The PDK used here is IHP SG13G2 with a modified .lib file: the timing, capacitance and power values were changed, while the .lef, .gds and wire RC files are unchanged. All results below are for the modified .lib, and differ from what the original PDK gives.

<file path="src/rtl/display_scan_sched_if.sv">
// Message-source handshake bundle for display_scan_sched.
// The master side (message source) raises msg_req with msg_data and holds
// it until msg_ack; the slave side (scan scheduler) returns a one-cycle ack.
interface display_scan_sched_if;
    logic        msg_req;
    logic [31:0] msg_data;
    logic        msg_ack;

    modport master (
        output msg_req,
        output msg_data,
        input  msg_ack
    );

    modport slave (
        input  msg_req,
        input  msg_data,
        output msg_ack
    );
endinterface

</file>
<file path="src/rtl/display_scan_sched.sv">
// display_scan_sched: time-multiplexed scan controller and source arbiter
// for a 4-digit common-anode 7-segment display. The temperature source owns
// the display by default; a message source borrows it for HOLD_FRAMES frames
// through a req/ack handshake. Ownership only changes at frame boundaries.
// Optional feature macro: DISP_LZ_BLANK_EN (blank digit3 when dec is 0 while
// the temperature source owns the display).
module display_scan_sched #(
    parameter int SCAN_DIV    = 50000,
    parameter int BLANK_CYC   = 500,
    parameter int HOLD_FRAMES = 250
) (
    input  logic                       clk,
    input  logic                       rst,
    input  logic [1:0]                 est,
    input  logic [3:0]                 uni,
    input  logic [3:0]                 dec,
    display_scan_sched_if.slave        bus,
    output logic                       owner,
    output logic [3:0]                 anodo,
    output logic [7:0]                 catodo
);

    localparam int SC_W = (SCAN_DIV > 1) ? $clog2(SCAN_DIV) : 1;
    localparam int FC_W = (HOLD_FRAMES > 1) ? $clog2(HOLD_FRAMES) : 1;
    localparam logic [SC_W-1:0] SC_LAST  = SC_W'(SCAN_DIV - 1);
    localparam logic [SC_W-1:0] SC_BLANK = SC_W'(BLANK_CYC);
    localparam logic [FC_W-1:0] FC_LAST  = FC_W'(HOLD_FRAMES - 1);

    typedef enum logic {
        ST_TEMP = 1'b0,
        ST_MSG  = 1'b1
    } state_t;

    logic [SC_W-1:0] r_sc;
    logic [1:0]      r_dg;
    state_t          r_state;
    state_t          w_state_nxt;
    logic [FC_W-1:0] r_fc;
    logic [FC_W-1:0] w_fc_nxt;
    logic [31:0]     r_msg;
    logic            r_ack;
    logic [3:0]      r_anodo;
    logic [7:0]      r_catodo;
    logic            w_frame_end;
    logic            w_grant;
    logic [3:0]      w_anodo_nxt;
    logic [7:0]      w_catodo_nxt;
    logic [7:0]      w_dec_glyph;

    // BCD digit to active-low segments {dp,g,f,e,d,c,b,a}; non-BCD shows E.
    function automatic logic [7:0] f_bcd_glyph(input logic [3:0] v);
        logic [7:0] g;
        case (v)
            4'd0:    g = 8'hC0;
            4'd1:    g = 8'hF9;
            4'd2:    g = 8'hA4;
            4'd3:    g = 8'hB0;
            4'd4:    g = 8'h99;
            4'd5:    g = 8'h92;
            4'd6:    g = 8'h82;
            4'd7:    g = 8'hF8;
            4'd8:    g = 8'h80;
            4'd9:    g = 8'h90;
            default: g = 8'h86;
        endcase
        return g;
    endfunction

    // Status code to letter: normal 0, alert A, check C, danger P.
    function automatic logic [7:0] f_status_glyph(input logic [1:0] s);
        logic [7:0] g;
        case (s)
            2'b00:   g = 8'hC0;
            2'b01:   g = 8'h88;
            2'b10:   g = 8'hC6;
            default: g = 8'h8C;
        endcase
        return g;
    endfunction

    assign w_frame_end = (r_sc == SC_LAST) && (r_dg == 2'd3);
    assign owner       = (r_state == ST_MSG);
    assign bus.msg_ack = r_ack;
    assign anodo       = r_anodo;
    assign catodo      = r_catodo;

    // Slot counter and digit index; the digit advances when the slot wraps.
    always_ff @(posedge clk or negedge rst) begin
        if (!rst) begin
            r_sc <= '0;
            r_dg <= 2'd0;
        end else if (r_sc == SC_LAST) begin
            r_sc <= '0;
            r_dg <= r_dg + 2'd1;
        end else begin
            r_sc <= r_sc + 1'b1;
        end
    end

    // Ownership next-state: grants and returns are evaluated only at frame ends,
    // so the frame after a return is always a full temperature frame.
    always_comb begin
        w_state_nxt = r_state;
        w_fc_nxt    = r_fc;
        w_grant     = 1'b0;
        case (r_state)
            ST_TEMP: begin
                if (w_frame_end && bus.msg_req) begin
                    w_grant     = 1'b1;
                    w_fc_nxt    = '0;
                    w_state_nxt = ST_MSG;
                end
            end
            ST_MSG: begin
                if (w_frame_end) begin
                    if (r_fc == FC_LAST) begin
                        w_state_nxt = ST_TEMP;
                    end else begin
                        w_fc_nxt = r_fc + 1'b1;
                    end
                end
            end
            default: w_state_nxt = ST_TEMP;
        endcase
    end

    // Ownership state, frame counter, grant pulse and message capture.
    always_ff @(posedge clk or negedge rst) begin
        if (!rst) begin
            r_state <= ST_TEMP;
            r_fc    <= '0;
            r_ack   <= 1'b0;
            r_msg   <= 32'hFFFF_FFFF;
        end else begin
            r_state <= w_state_nxt;
            r_fc    <= w_fc_nxt;
            r_ack   <= w_grant;
            if (w_grant) begin
                r_msg <= bus.msg_data;
            end
        end
    end

    // Digit3 glyph, optionally blanked when the tens digit is a leading zero.
    always_comb begin
        w_dec_glyph = f_bcd_glyph(dec);
`ifdef DISP_LZ_BLANK_EN
        if (dec == 4'd0) begin
            w_dec_glyph = 8'hFF;
        end
`endif
    end

    // Anode and segment selection for the current slot and owner.
    always_comb begin
        w_anodo_nxt  = 4'b1111;
        w_catodo_nxt = 8'hFF;
        if (r_sc >= SC_BLANK) begin
            w_anodo_nxt = ~(4'b0001 << r_dg);
        end
        if (r_state == ST_MSG) begin
            w_catodo_nxt = r_msg[{r_dg, 3'b000} +: 8];
        end else begin
            case (r_dg)
                2'd0:    w_catodo_nxt = f_status_glyph(est);
                2'd1:    w_catodo_nxt = 8'hBF;
                2'd2:    w_catodo_nxt = f_bcd_glyph(uni);
                default: w_catodo_nxt = w_dec_glyph;
            endcase
        end
    end

    // Registered display outputs, one cycle behind the scan position.
    always_ff @(posedge clk or negedge rst) begin
        if (!rst) begin
            r_anodo  <= 4'b1111;
            r_catodo <= 8'hFF;
        end else begin
            r_anodo  <= w_anodo_nxt;
            r_catodo <= w_catodo_nxt;
        end
    end

endmodule

</file>
<file path="src/flat_wrapper.sv">
// flat-port wrapper written by rule: the top's interface ports become plain ports
module display_scan_sched_flat 
#(
    parameter int SCAN_DIV    = 50000,
    parameter int BLANK_CYC   = 500,
    parameter int HOLD_FRAMES = 250
)
  (clk, rst, est, uni, dec, owner, anodo, catodo, bus_msg_req, bus_msg_data, bus_msg_ack);
  display_scan_sched_if bus_i ();
  input  logic clk;
  input  logic rst;
  input  logic [1:0] est;
  input  logic [3:0] uni;
  input  logic [3:0] dec;
  output logic owner;
  output logic [3:0] anodo;
  output logic [7:0] catodo;
  input wire logic [$bits(bus_i.msg_req)-1:0] bus_msg_req;
  input wire logic [$bits(bus_i.msg_data)-1:0] bus_msg_data;
  output wire logic [$bits(bus_i.msg_ack)-1:0] bus_msg_ack;
  assign bus_i.msg_req = bus_msg_req;
  assign bus_i.msg_data = bus_msg_data;
  assign bus_msg_ack = bus_i.msg_ack;
  display_scan_sched #(.SCAN_DIV(SCAN_DIV), .BLANK_CYC(BLANK_CYC), .HOLD_FRAMES(HOLD_FRAMES)) u_core (.clk(clk), .rst(rst), .est(est), .uni(uni), .dec(dec), .bus(bus_i), .owner(owner), .anodo(anodo), .catodo(catodo));
endmodule
</file>
<file path="config.mk">
export PLATFORM = ihp-sg13g2
export DESIGN_NAME = display_scan_sched_flat
export DESIGN_NICKNAME = d
export VERILOG_FILES = /design/src/rtl/display_scan_sched_if.sv /design/src/rtl/display_scan_sched.sv /design/src/flat_wrapper.sv
export SDC_FILE = /design/constraint.sdc
export NUM_CORES = 1
export LEC_CHECK = 0
export BUFFER_PORTS_ARGS = -buffer_cell sg13g2_buf_2
export CORE_MARGIN = 22
export CORE_UTILIZATION = 61
export DETAILED_ROUTE_END_ITERATION = 8
export GPL_TIMING_DRIVEN = 0
export HOLD_SLACK_MARGIN = 0.08
export LIB_FILES = /design/modified/sg13g2_stdcell_typ_1p20V_25C.lib
export PLACE_DENSITY = 0.95
export RECOVER_POWER = 25
export SYNTH_ARGS = -nofsm -noshare
export SYNTH_HDL_FRONTEND = slang
export SYNTH_SLANG_ARGS = --single-unit
</file>
<file path="constraint.sdc">
create_clock -name clk -period 2.5 [get_ports clk]
set_input_delay 0.5 -clock clk [delete_from_list [all_inputs] [get_ports clk]]
set_output_delay 0.5 -clock clk [all_outputs]
set_load 0.01 [all_outputs]
</file>
<file path="ihp-sg13g2_excerpts/config.mk">
# Some lines of ihp-sg13g2/config.mk
# The design's config.mk overrides what is set with ?=.
export DONT_USE_CELLS += \
sg13g2_lgcp_1 \
sg13g2_sighold \
sg13g2_slgcp_1 \
sg13g2_dfrbp_2
export MIN_ROUTING_LAYER    ?= Metal2
export MAX_ROUTING_LAYER    ?= Metal5
</file>
<file path="ihp-sg13g2_excerpts/tech.lef">
# Some lines of ihp-sg13g2/lef/sg13g2_tech.lef
LAYER Metal2
  TYPE ROUTING ;
  DIRECTION VERTICAL ;
  PITCH 0.48 ;
  WIDTH 0.20 ;
END Metal2
LAYER Metal3
  TYPE ROUTING ;
  DIRECTION HORIZONTAL ;
  PITCH 0.42 ;
  WIDTH 0.20 ;
END Metal3
LAYER Metal4
  TYPE ROUTING ;
  DIRECTION VERTICAL ;
  PITCH 0.48 ;
  WIDTH 0.20 ;
END Metal4
LAYER Metal5
  TYPE ROUTING ;
  DIRECTION HORIZONTAL ;
  PITCH 0.42 ;
  WIDTH 0.20 ;
END Metal5
# Some lines of ihp-sg13g2/lef/sg13g2_stdcell.lef
SITE CoreSite
  CLASS CORE ;
  SIZE 0.48 BY 3.78 ;
END CoreSite
</file>
<file path="ihp-sg13g2_excerpts/setRC.tcl">
# Some lines of ihp-sg13g2/setRC.tcl
# kohm/um and pF/um, for estimates until the routed wires are extracted.
set_layer_rc -layer Metal2 -resistance 2.53519E-03 -capacitance 1.69121E-04
set_layer_rc -layer Metal3 -resistance 1.54329E-03 -capacitance 1.82832E-04
set_layer_rc -layer Metal4 -resistance 6.31424E-04 -capacitance 1.66454E-04
set_layer_rc -layer Metal5 -resistance 6.84051E-04 -capacitance 8.57431E-05
set_wire_rc -signal -resistance 2.07259E-03 -capacitance 1.73072E-04
set_wire_rc -clock -resistance 2.48603E-03 -capacitance 1.44812E-04
</file>
<file path="ihp-sg13g2_excerpts/modified/cells.lib">
/* modified .lib (not the original values) */
/* An excerpt, not the whole library; the values are the modified ones that the flow read. Cells:
   for some kinds of gate, the type with the most instances after synthesis. Some cells of the worst
   setup path after synthesis are included. Some of that path's arcs have their delay table, with
   only the index points near the path's slews and loads. Further tables are examples, with their
   first few index points only. Everything else is left out. */
/* /design/modified/sg13g2_stdcell_typ_1p20V_25C.lib (modified) */
library (sg13g2_stdcell_typ_1p20V_25C) {
  delay_model : table_lookup;
  capacitive_load_unit (1,pf);
  leakage_power_unit : "1pW";
  time_unit : "1ns";
  voltage_unit : "1V";
  input_threshold_pct_fall : 50;
  input_threshold_pct_rise : 50;
  nom_voltage : 1.2;
  output_threshold_pct_fall : 50;
  output_threshold_pct_rise : 50;
  slew_lower_threshold_pct_fall : 20;
  slew_lower_threshold_pct_rise : 20;
  slew_upper_threshold_pct_fall : 80;
  slew_upper_threshold_pct_rise : 80;
  power_lut_template (POWER_7x7ds1) {
    variable_1 : input_transition_time;
    variable_2 : total_output_net_capacitance;
  }
  lu_table_template (TIMING_DELAY_7x7ds1) {
    variable_1 : input_net_transition;
    variable_2 : total_output_net_capacitance;
  }
  power_lut_template (passive_POWER_7x1ds1) {
    variable_1 : input_transition_time;
  }
  cell (sg13g2_a21oi_1) {
    area : 9.072;
    cell_leakage_power : 117.911;
    pin (Y) {
      direction : "output";
      function : "!((A1*A2)+B1)";
      timing () {
        related_pin : "A1";
        timing_sense : negative_unate;
        timing_type : combinational;
        cell_rise (TIMING_DELAY_7x7ds1) {
          index_1 ("0.0186, 0.0966");
          index_2 ("0.001, 0.0234, 0.039");
          values ( \
            "0.059576, 0.226953, 0.341295", \
            "0.0922627, 0.268176, 0.383056" \
          );
        }
      }
    }
    pin (A1) {
      direction : "input";
      capacitance : 0.00265225;
    }
    pin (A2) {
      direction : "input";
      capacitance : 0.00268355;
    }
    pin (B1) {
      direction : "input";
      capacitance : 0.0025329;
    }
  }
  cell (sg13g2_and2_1) {
    area : 9.072;
    cell_leakage_power : 129.353;
    pin (X) {
      direction : "output";
      function : "(A*B)";
      timing () {
        related_pin : "A";
        timing_sense : positive_unate;
        timing_type : combinational;
        cell_rise (TIMING_DELAY_7x7ds1) {
          index_1 ("0.0186, 0.0966");
          index_2 ("0.001, 0.0234, 0.039");
          values ( \
            "0.0954684, 0.194518, 0.25745", \
            "0.141822, 0.242273, 0.305096" \
          );
        }
      }
    }
    pin (A) {
      direction : "input";
      capacitance : 0.00236458;
    }
    pin (B) {
      direction : "input";
      capacitance : 0.00235859;
    }
  }
  cell (sg13g2_buf_1) {
    area : 7.2576;
    cell_leakage_power : 218.428;
    pin (X) {
      direction : "output";
      function : "A";
    }
    pin (A) {
      direction : "input";
      capacitance : 0.00208232;
    }
  }
  cell (sg13g2_buf_4) {
    area : 14.5152;
    pin (X) {
      direction : "output";
      function : "A";
      timing () {
        related_pin : "A";
        timing_sense : positive_unate;
        timing_type : combinational;
        cell_fall (TIMING_DELAY_7x7ds1) {
          index_1 ("0.0966, 0.174, 0.3294");
          index_2 ("0.001, 0.0936");
          values ( \
            "0.156757, 0.259136", \
            "0.195504, 0.301159", \
            "0.250641, 0.363901" \
          );
        }
      }
    }
    pin (A) {
      direction : "input";
      capacitance : 0.00340598;
    }
  }
  cell (sg13g2_buf_8) {
    area : 23.5872;
    pin (X) {
      direction : "output";
      function : "A";
      timing () {
        related_pin : "A";
        timing_sense : positive_unate;
        timing_type : combinational;
        cell_fall (TIMING_DELAY_7x7ds1) {
          index_1 ("0.0186, 0.0966");
          index_2 ("0.001, 0.1872");
          values ( \
            "0.0989741, 0.201877", \
            "0.157311, 0.262113" \
          );
        }
      }
    }
    pin (A) {
      direction : "input";
      capacitance : 0.00788052;
    }
  }
  cell (sg13g2_dfrbpq_1) {
    area : 48.9888;
    cell_leakage_power : 745.353;
    pin (Q) {
      direction : "output";
      function : "IQ";
      timing () {
        related_pin : "CLK";
        timing_sense : non_unate;
        timing_type : rising_edge;
        cell_fall (TIMING_DELAY_7x7ds1) {
          index_1 ("0.0186, 0.0966");
          index_2 ("0.001, 0.0234, 0.039");
          values ( \
            "0.163542, 0.221665, 0.258355", \
            "0.203408, 0.261664, 0.298499" \
          );
        }
      }
    }
    pin (CLK) {
      direction : "input";
      capacitance : 0.00254811;
      internal_power () {
        rise_power (passive_POWER_7x1ds1) {
          index_1 ("0.0186, 0.0966");
          values ( \
            "0.00806416, 0.00778216" \
          );
        }
      }
    }
    pin (D) {
      direction : "input";
      capacitance : 0.00130605;
    }
    pin (RESET_B) {
      direction : "input";
      capacitance : 0.00467973;
    }
    ff (IQ,IQN) {
      clear : "RESET_B'";
      clocked_on : "CLK";
      next_state : "D";
    }
  }
  cell (sg13g2_inv_1) {
    area : 5.4432;
    cell_leakage_power : 66.7834;
    pin (Y) {
      direction : "output";
      function : "!(A)";
      timing () {
        related_pin : "A";
        timing_sense : negative_unate;
        timing_type : combinational;
        cell_rise (TIMING_DELAY_7x7ds1) {
          index_1 ("0.0186, 0.0966");
          index_2 ("0.001, 0.0234, 0.039");
          values ( \
            "0.037839, 0.15621, 0.235772", \
            "0.0732935, 0.234377, 0.317109" \
          );
        }
      }
    }
    pin (A) {
      direction : "input";
      capacitance : 0.00246601;
    }
  }
  cell (sg13g2_mux4_1) {
    area : 38.1024;
    cell_leakage_power : 488.224;
    pin (X) {
      direction : "output";
      function : "(A0*(!S0*!S1))+(A1*(S0*!S1))+(A2*(!S0*S1))+(A3*(S0*S1))";
      timing () {
        related_pin : "A0";
        timing_sense : positive_unate;
        timing_type : combinational;
        cell_rise (TIMING_DELAY_7x7ds1) {
          index_1 ("0.0186, 0.0966");
          index_2 ("0.001, 0.0234, 0.039");
          values ( \
            "0.144368, 0.228034, 0.275249", \
            "0.178968, 0.262776, 0.310009" \
          );
        }
      }
    }
    pin (A0) {
      direction : "input";
      capacitance : 0.00236504;
    }
    pin (A1) {
      direction : "input";
      capacitance : 0.00234578;
    }
    pin (A2) {
      direction : "input";
      capacitance : 0.00236389;
    }
    pin (A3) {
      direction : "input";
      capacitance : 0.00241639;
    }
    pin (S0) {
      direction : "input";
      capacitance : 0.00701146;
    }
    pin (S1) {
      direction : "input";
      capacitance : 0.00426534;
    }
  }
  cell (sg13g2_nand2_1) {
    area : 7.2576;
    cell_leakage_power : 160.054;
    pin (Y) {
      direction : "output";
      function : "!(A*B)";
      internal_power () {
        related_pin : "B";
        rise_power (POWER_7x7ds1) {
          index_1 ("0.0186, 0.0966");
          index_2 ("0.001, 0.0234, 0.039");
          values ( \
            "0.00157288, 0.00169185, 0.00167195", \
            "0.00144987, 0.00158208, 0.00158627" \
          );
        }
      }
    }
    pin (A) {
      direction : "input";
      capacitance : 0.00239532;
    }
    pin (B) {
      direction : "input";
      capacitance : 0.00247184;
    }
  }
  cell (sg13g2_nand4_1) {
    area : 10.8864;
    pin (Y) {
      direction : "output";
      function : "!(A*B*C*D)";
      timing () {
        related_pin : "C";
        timing_sense : negative_unate;
        timing_type : combinational;
        cell_fall (TIMING_DELAY_7x7ds1) {
          index_1 ("0.0186, 0.0966");
          index_2 ("0.001, 0.0234");
          values ( \
            "0.110074, 0.357388", \
            "0.145728, 0.399072" \
          );
        }
      }
    }
    pin (A) {
      direction : "input";
      capacitance : 0.00238295;
    }
    pin (B) {
      direction : "input";
      capacitance : 0.00249858;
    }
    pin (C) {
      direction : "input";
      capacitance : 0.00251413;
    }
    pin (D) {
      direction : "input";
      capacitance : 0.00248945;
    }
  }
  cell (sg13g2_nor2_1) {
    area : 7.2576;
    cell_leakage_power : 102.825;
    pin (Y) {
      direction : "output";
      function : "!(A+B)";
    }
    pin (A) {
      direction : "input";
      capacitance : 0.00319271;
    }
    pin (B) {
      direction : "input";
      capacitance : 0.00306501;
    }
  }
  cell (sg13g2_nor2_2) {
    area : 10.8864;
    pin (Y) {
      direction : "output";
      function : "!(A+B)";
      timing () {
        related_pin : "A";
        timing_sense : negative_unate;
        timing_type : combinational;
        cell_rise (TIMING_DELAY_7x7ds1) {
          index_1 ("0.0966, 0.174");
          index_2 ("0.001, 0.0234, 0.039");
          values ( \
            "0.0652372, 0.142374, 0.190373", \
            "0.077574, 0.167159, 0.217958" \
          );
        }
      }
    }
    pin (A) {
      direction : "input";
      capacitance : 0.00609349;
    }
    pin (B) {
      direction : "input";
      capacitance : 0.00588454;
    }
  }
  cell (sg13g2_o21ai_1) {
    area : 9.072;
    cell_leakage_power : 252.014;
    pin (Y) {
      direction : "output";
      function : "!((A1+A2)*B1)";
      timing () {
        related_pin : "A2";
        timing_sense : negative_unate;
        timing_type : combinational;
        cell_rise (TIMING_DELAY_7x7ds1) {
          index_1 ("0.0186, 0.0966, 0.174");
          index_2 ("0.001, 0.0234");
          values ( \
            "0.101177, 0.37431", \
            "0.152063, 0.435946", \
            "0.187778, 0.496155" \
          );
        }
      }
      internal_power () {
        related_pin : "B1";
        rise_power (POWER_7x7ds1) {
          index_1 ("0.0186, 0.0966");
          index_2 ("0.001, 0.0234");
          values ( \
            "0.00203685, 0.00265452", \
            "0.00185239, 0.00237064" \
          );
        }
      }
    }
    pin (A1) {
      direction : "input";
      capacitance : 0.00350641;
    }
    pin (A2) {
      direction : "input";
      capacitance : 0.00347422;
    }
    pin (B1) {
      direction : "input";
      capacitance : 0.00333802;
    }
  }
  cell (sg13g2_or2_1) {
    area : 9.072;
    cell_leakage_power : 135.576;
    pin (X) {
      direction : "output";
      function : "(A+B)";
    }
    pin (A) {
      direction : "input";
      capacitance : 0.00251812;
    }
    pin (B) {
      direction : "input";
      capacitance : 0.00234306;
    }
  }
  cell (sg13g2_or4_2) {
    area : 16.3296;
    pin (X) {
      direction : "output";
      function : "(A+B+C+D)";
      timing () {
        related_pin : "A";
        timing_sense : positive_unate;
        timing_type : combinational;
        cell_fall (TIMING_DELAY_7x7ds1) {
          index_1 ("0.0186, 0.0966");
          index_2 ("0.001, 0.0468, 0.078");
          values ( \
            "0.398531, 0.579698, 0.656947", \
            "0.443557, 0.624398, 0.703194" \
          );
        }
      }
    }
    pin (A) {
      direction : "input";
      capacitance : 0.00261928;
    }
    pin (B) {
      direction : "input";
      capacitance : 0.00254503;
    }
    pin (C) {
      direction : "input";
      capacitance : 0.00251277;
    }
    pin (D) {
      direction : "input";
      capacitance : 0.00242562;
    }
  }
  cell (sg13g2_xnor2_1) {
    area : 14.5152;
    cell_leakage_power : 223.982;
    pin (Y) {
      direction : "output";
      function : "!(A^B)";
      timing () {
        related_pin : "A";
        timing_sense : non_unate;
        timing_type : combinational;
        cell_rise (TIMING_DELAY_7x7ds1) {
          index_1 ("0.0186, 0.0966, 0.174");
          index_2 ("0.001, 0.0234, 0.039");
          values ( \
            "0.0777864, 0.266573, 0.395176", \
            "0.117171, 0.312574, 0.441697", \
            "0.141637, 0.352305, 0.482543" \
          );
        }
      }
    }
    pin (A) {
      direction : "input";
      capacitance : 0.00646506;
    }
    pin (B) {
      direction : "input";
      capacitance : 0.00585156;
    }
  }
}
</file>
Results with the modified .lib:
# Cells and area after synthesis, for the excerpt's cell types

Instances and area:

| cell                          | count | total area (um^2) |
|---|---|---|
| dfrbpq_1                      | 72    | 3527.2 |
| nand2_1                       | 54    | 391.9 |
| o21ai_1                       | 51    | 462.7 |
| inv_1                         | 28    | 152.4 |
| nor2_1                        | 26    | 188.7 |
| xnor2_1                       | 16    | 232.2 |
| a21oi_1                       | 11    | 99.8 |
| nand4_1                       | 9     | 98.0 |
| buf_1                         | 9     | 65.3 |
| mux4_1                        | 8     | 304.8 |
| buf_8                         | 7     | 165.1 |
| or2_1                         | 7     | 63.5 |
| and2_1                        | 6     | 54.4 |
| or4_2                         | 2     | 32.7 |
| buf_4                         | 1     | 14.5 |
| nor2_2                        | 1     | 10.9 |
| types not in the excerpt (14) | 61    | 692.9 |
| all cells                     | 369   | 6557.1 |

# Slew, load and delay along the worst setup path after synthesis

Ideal clock, no wire load.

Kind: flip-flop to flip-flop
Launch clock arrival: 0.0000 ns

Arcs:

| cell     | arc    | transitions | input transition (ns) | fanout | load capacitance (pF) | cell delay (ns) |
|---|---|---|---|---|---|---|
| dfrbpq_1 | CLK->Q | rise->fall  | 0.0000                | 5      | 0.0162                | 0.1933 |
| or4_2    | A->X   | fall->fall  | 0.0614                | 4      | 0.0177                | 0.4894 |
| nor2_2   | A->Y   | fall->rise  | 0.1324                | 5      | 0.0127                | 0.1144 |
| nand4_1  | C->Y   | rise->fall  | 0.0836                | 1      | 0.0033                | 0.1652 |
| buf_4    | A->X   | fall->fall  | 0.1479                | 10     | 0.0560                | 0.2445 |
| buf_8    | A->X   | fall->fall  | 0.0937                | 10     | 0.0328                | 0.1730 |
| o21ai_1  | A2->Y  | fall->rise  | 0.0474                | 1      | 0.0013                | 0.1236 |

Arrival time: 1.5035 ns
Data required time: 2.3517 ns
Setup slack: 0.8482 ns

Results with the modified .lib:
==> impl_results.md <==
* Fin util at 73.1%
* Gpl congestion at a little over 0.5
* RSZ-0062 raised after global routing: false
* Clk sinks at 72
* Most frequent cells in the layout: 72 x dfrbpq_1, 61 x buf_2, 53 x nand2_1
* Min-Delay Path Class: in -> reg
* Initial Utilization at between 60 and 70%
* DPL Wire Length at approximately 10000 µm
* Max Cap Viol at 0
* Buffers on Ports at between 50 and 60
* Setup TNS after final layout at 0 ns
* Post-CTS Hold Fix Bufs at 0
* Worst Path Required at 2.87 ns
* Synth warn at 1
* Total track usage at approximately 9.0%
* Power density cells at 255 nW/µm²
* Yosys cell types at 30
* Period utilization at between 90% and 100%
* Cell Chain, Critical Path: or4_2 > nor2_2 > nand4_1 > buf_4 > buf_4 > buf_8 > buf_2 > nand2_1 > o21ai_1
* Number of global-route vias before repair at between 3000 and 4000
* Worst Reg-to-Reg Cells at 9
* # rows at 27
* CTS Buffer Depth at 2
* Pins over their fanout limit at 1
* CTS tree: built
* Initial antenna violation count at 0
* Pre-antenna DRT Iters at 4
* Post-synthesis net count at just over 400
* Worst Setup End Kind: flip-flop
* Fin. Hold Viols at 0
* WP buf/inv at 4
* # setup viols final at 0
* Worst rel slew slack at between 80% and 90%
* CP arrival at between 2 and 3 ns
* Crit path depth at 9
* Failing checks: fanout limit
* Most frequent CP cell: buf_4
* Vias/cell at about 6.7
* Final-stage net count at between 500 and 600
* Num CTS Buffers at 17
* PnR worst setup slack at between 0.1 and 0.15 ns
* Mapped Area at 6560 µm²
* Pin count of the biggest net entering global routing at 17
* Taps Inserted at 0
* #FFs+latches synth at slightly above 70
* VDD IR-drop max at 2.78 mV
* Startpoint Class: flip-flop
* H-tree levels at 4
* Critical path's largest stage delay at between 0.5 and 0.6 ns
* Part of the Yosys area used for sequential elements at around 54%
* Family with the most delay on the worst path: simple AND/OR/NAND/NOR gates
* Critical Path Slowest Stage Cell: or4_2
* Area Overhead vs Synth at 17.3%
* PnR Total Power at 1.96 mW
* I/O pin cnt at 59
* Core ar. at 10500 µm²
* Gr ovfl total at 0
* Final WL at about 14000 µm
* Root Driver: buf_4
* Die H at ~150 µm
* CP Max Fanout at 8
* Share of layout cells above drive strength 1 at approximately a fifth
* Status: complete, but fails checks
* Antenna viol nets, final at 0
* Post-synthesis cell count at between 300 and 400
* Final min period at roughly 2.4 ns
* Vias post-DR at about 3200
* Worst hold path stage count at 2
* Die area at 21800 µm²
* Final Hold Slack at ~0.17 ns
* Pre-CTS WS at -0.181 ns
* DRC errors left at 0
* Peak Freq at around 420 MHz
* Antenna cells at 0
* First-pass GRT wire length at approximately 22000 µm
* DRT iter0 DRCs at around 320
* WL per Instance at 29.3 µm
* Leading cell type in the layout, fill and taps excluded: dfrbpq_1
* Worst Clk Skew at around 0.0088 ns
* Synth Area per Inst at 17.8 µm²
* CTS clk-pin slew, worst paths at ~0.06 ns
* Final Slew Violations at 0
* Leak at approximately 320 nW
* Clock Latency Late Sink at approximately 0.54 ns
* CP Class: reg -> reg
* DIE WIDTH at approximately 150 µm
* Actual slew at the worst max-slew pin at ~0.47 ns
## what timing repair did
action	4_1_cts	5_1_grt
setup endpoints to repair	28	32
gates resized for setup	4	5
pin swaps	1	0
setup buffers	0	0
## Yosys cell counts
library cell,count,area [µm²]
buf_8,7,165
nor3_1,8,72.6
nor3_2,1,16.3
a21o_1,4,50.8
xor2_1,3,43.5
nor4_2,1,21.8
a22oi_1,5,54.2
mux2_1,3,54.4
or4_2,2,32.7
or2_1,7,63.5
dfrbpq_1,72,3530
mux4_1,8,305
a21oi_1,11,99.8
xnor2_1,16,232
buf_4,1,14.5
nand3_1,14,127
nor2b_1,6,54.4
inv_1,28,152
buf_1,9,65.3
a221oi_1,4,58.1
o21ai_1,51,463
and2_1,6,54.4
nor4_1,5,54.4
nand4_1,9,98.0
nand2_1,54,392
nor2_2,1,10.9
nor2_1,26,189
and4_1,4,58.1
buf_2,2,18.1
nand2b_1,1,9.07
## cells by family (layout without fill, tap and decap cells)
logic type	count (synthesis)	in the layout	synth area share [%]
AND/OR/NAND/NOR	145	145	19.1
AO/OA/AOI/OAI	75	75	11.1
flip-flops	72	72	53.8
buffers and inverters	47	151	6.34
XOR/XNOR	19	19	4.21
multiplexers	11	11	5.48
## per-stage QoR
step	instances	instance area, µm²
finish	473	7690
global route	473	7690
detailed placement	448	7230
CTS	473	7680
floorplan	369	6560
global placement	423	7050
## state kept, by name, summed over array words and instances, names as in the netlist
register,count
u_core.bus.msg_ack,1
u_core.r_dg,2
u_core.catodo,8
u_core.r_fc,8
u_core.r_sc,16
u_core.owner,1
u_core.anodo,4
u_core.r_msg,32
## cell type report
class	instances	area (µm²)
plain buffers	19	263
multi-input cells	250	2630
clock inverters	8	43.5
fillers	416	2840
flip-flops and latches	72	3530
repair buffers	79	688
clock buffers	17	392
inverters	28	152
## path summary, 6_finish.rpt
path	start	to	slack, ns
worst max-delay path	u_core.r_sc[10]	u_core.r_msg[12]	0.14
worst max register to register	u_core.r_sc[10]	u_core.r_msg[12]	0.14
worst min-delay path	bus_msg_data[4]	u_core.r_msg[4]	0.17
min in group asynchronous	rst	u_core.catodo[6]	0.48
worst min register to register	u_core.r_fc[7]	u_core.r_fc[7]	0.36
max in group asynchronous	rst	u_core.anodo[1]	1.12
## where the power goes
group          internal, mW  switching (mW)
logic                0.0271          0.0396
clock network         0.489           0.297
registers              1.11               0
## metal layers
metal / track usage (%) / part of all wire (%) / wire length [µm]
Metal2: 25.1 / 53 / 7410
Metal3: 12.2 / 39 / 5370
Metal4: 0.599 / 7.4 / 1030
Metal5: 0 / 0.48 / 66
No activity file was read; power rests on OpenSTA's default activity.
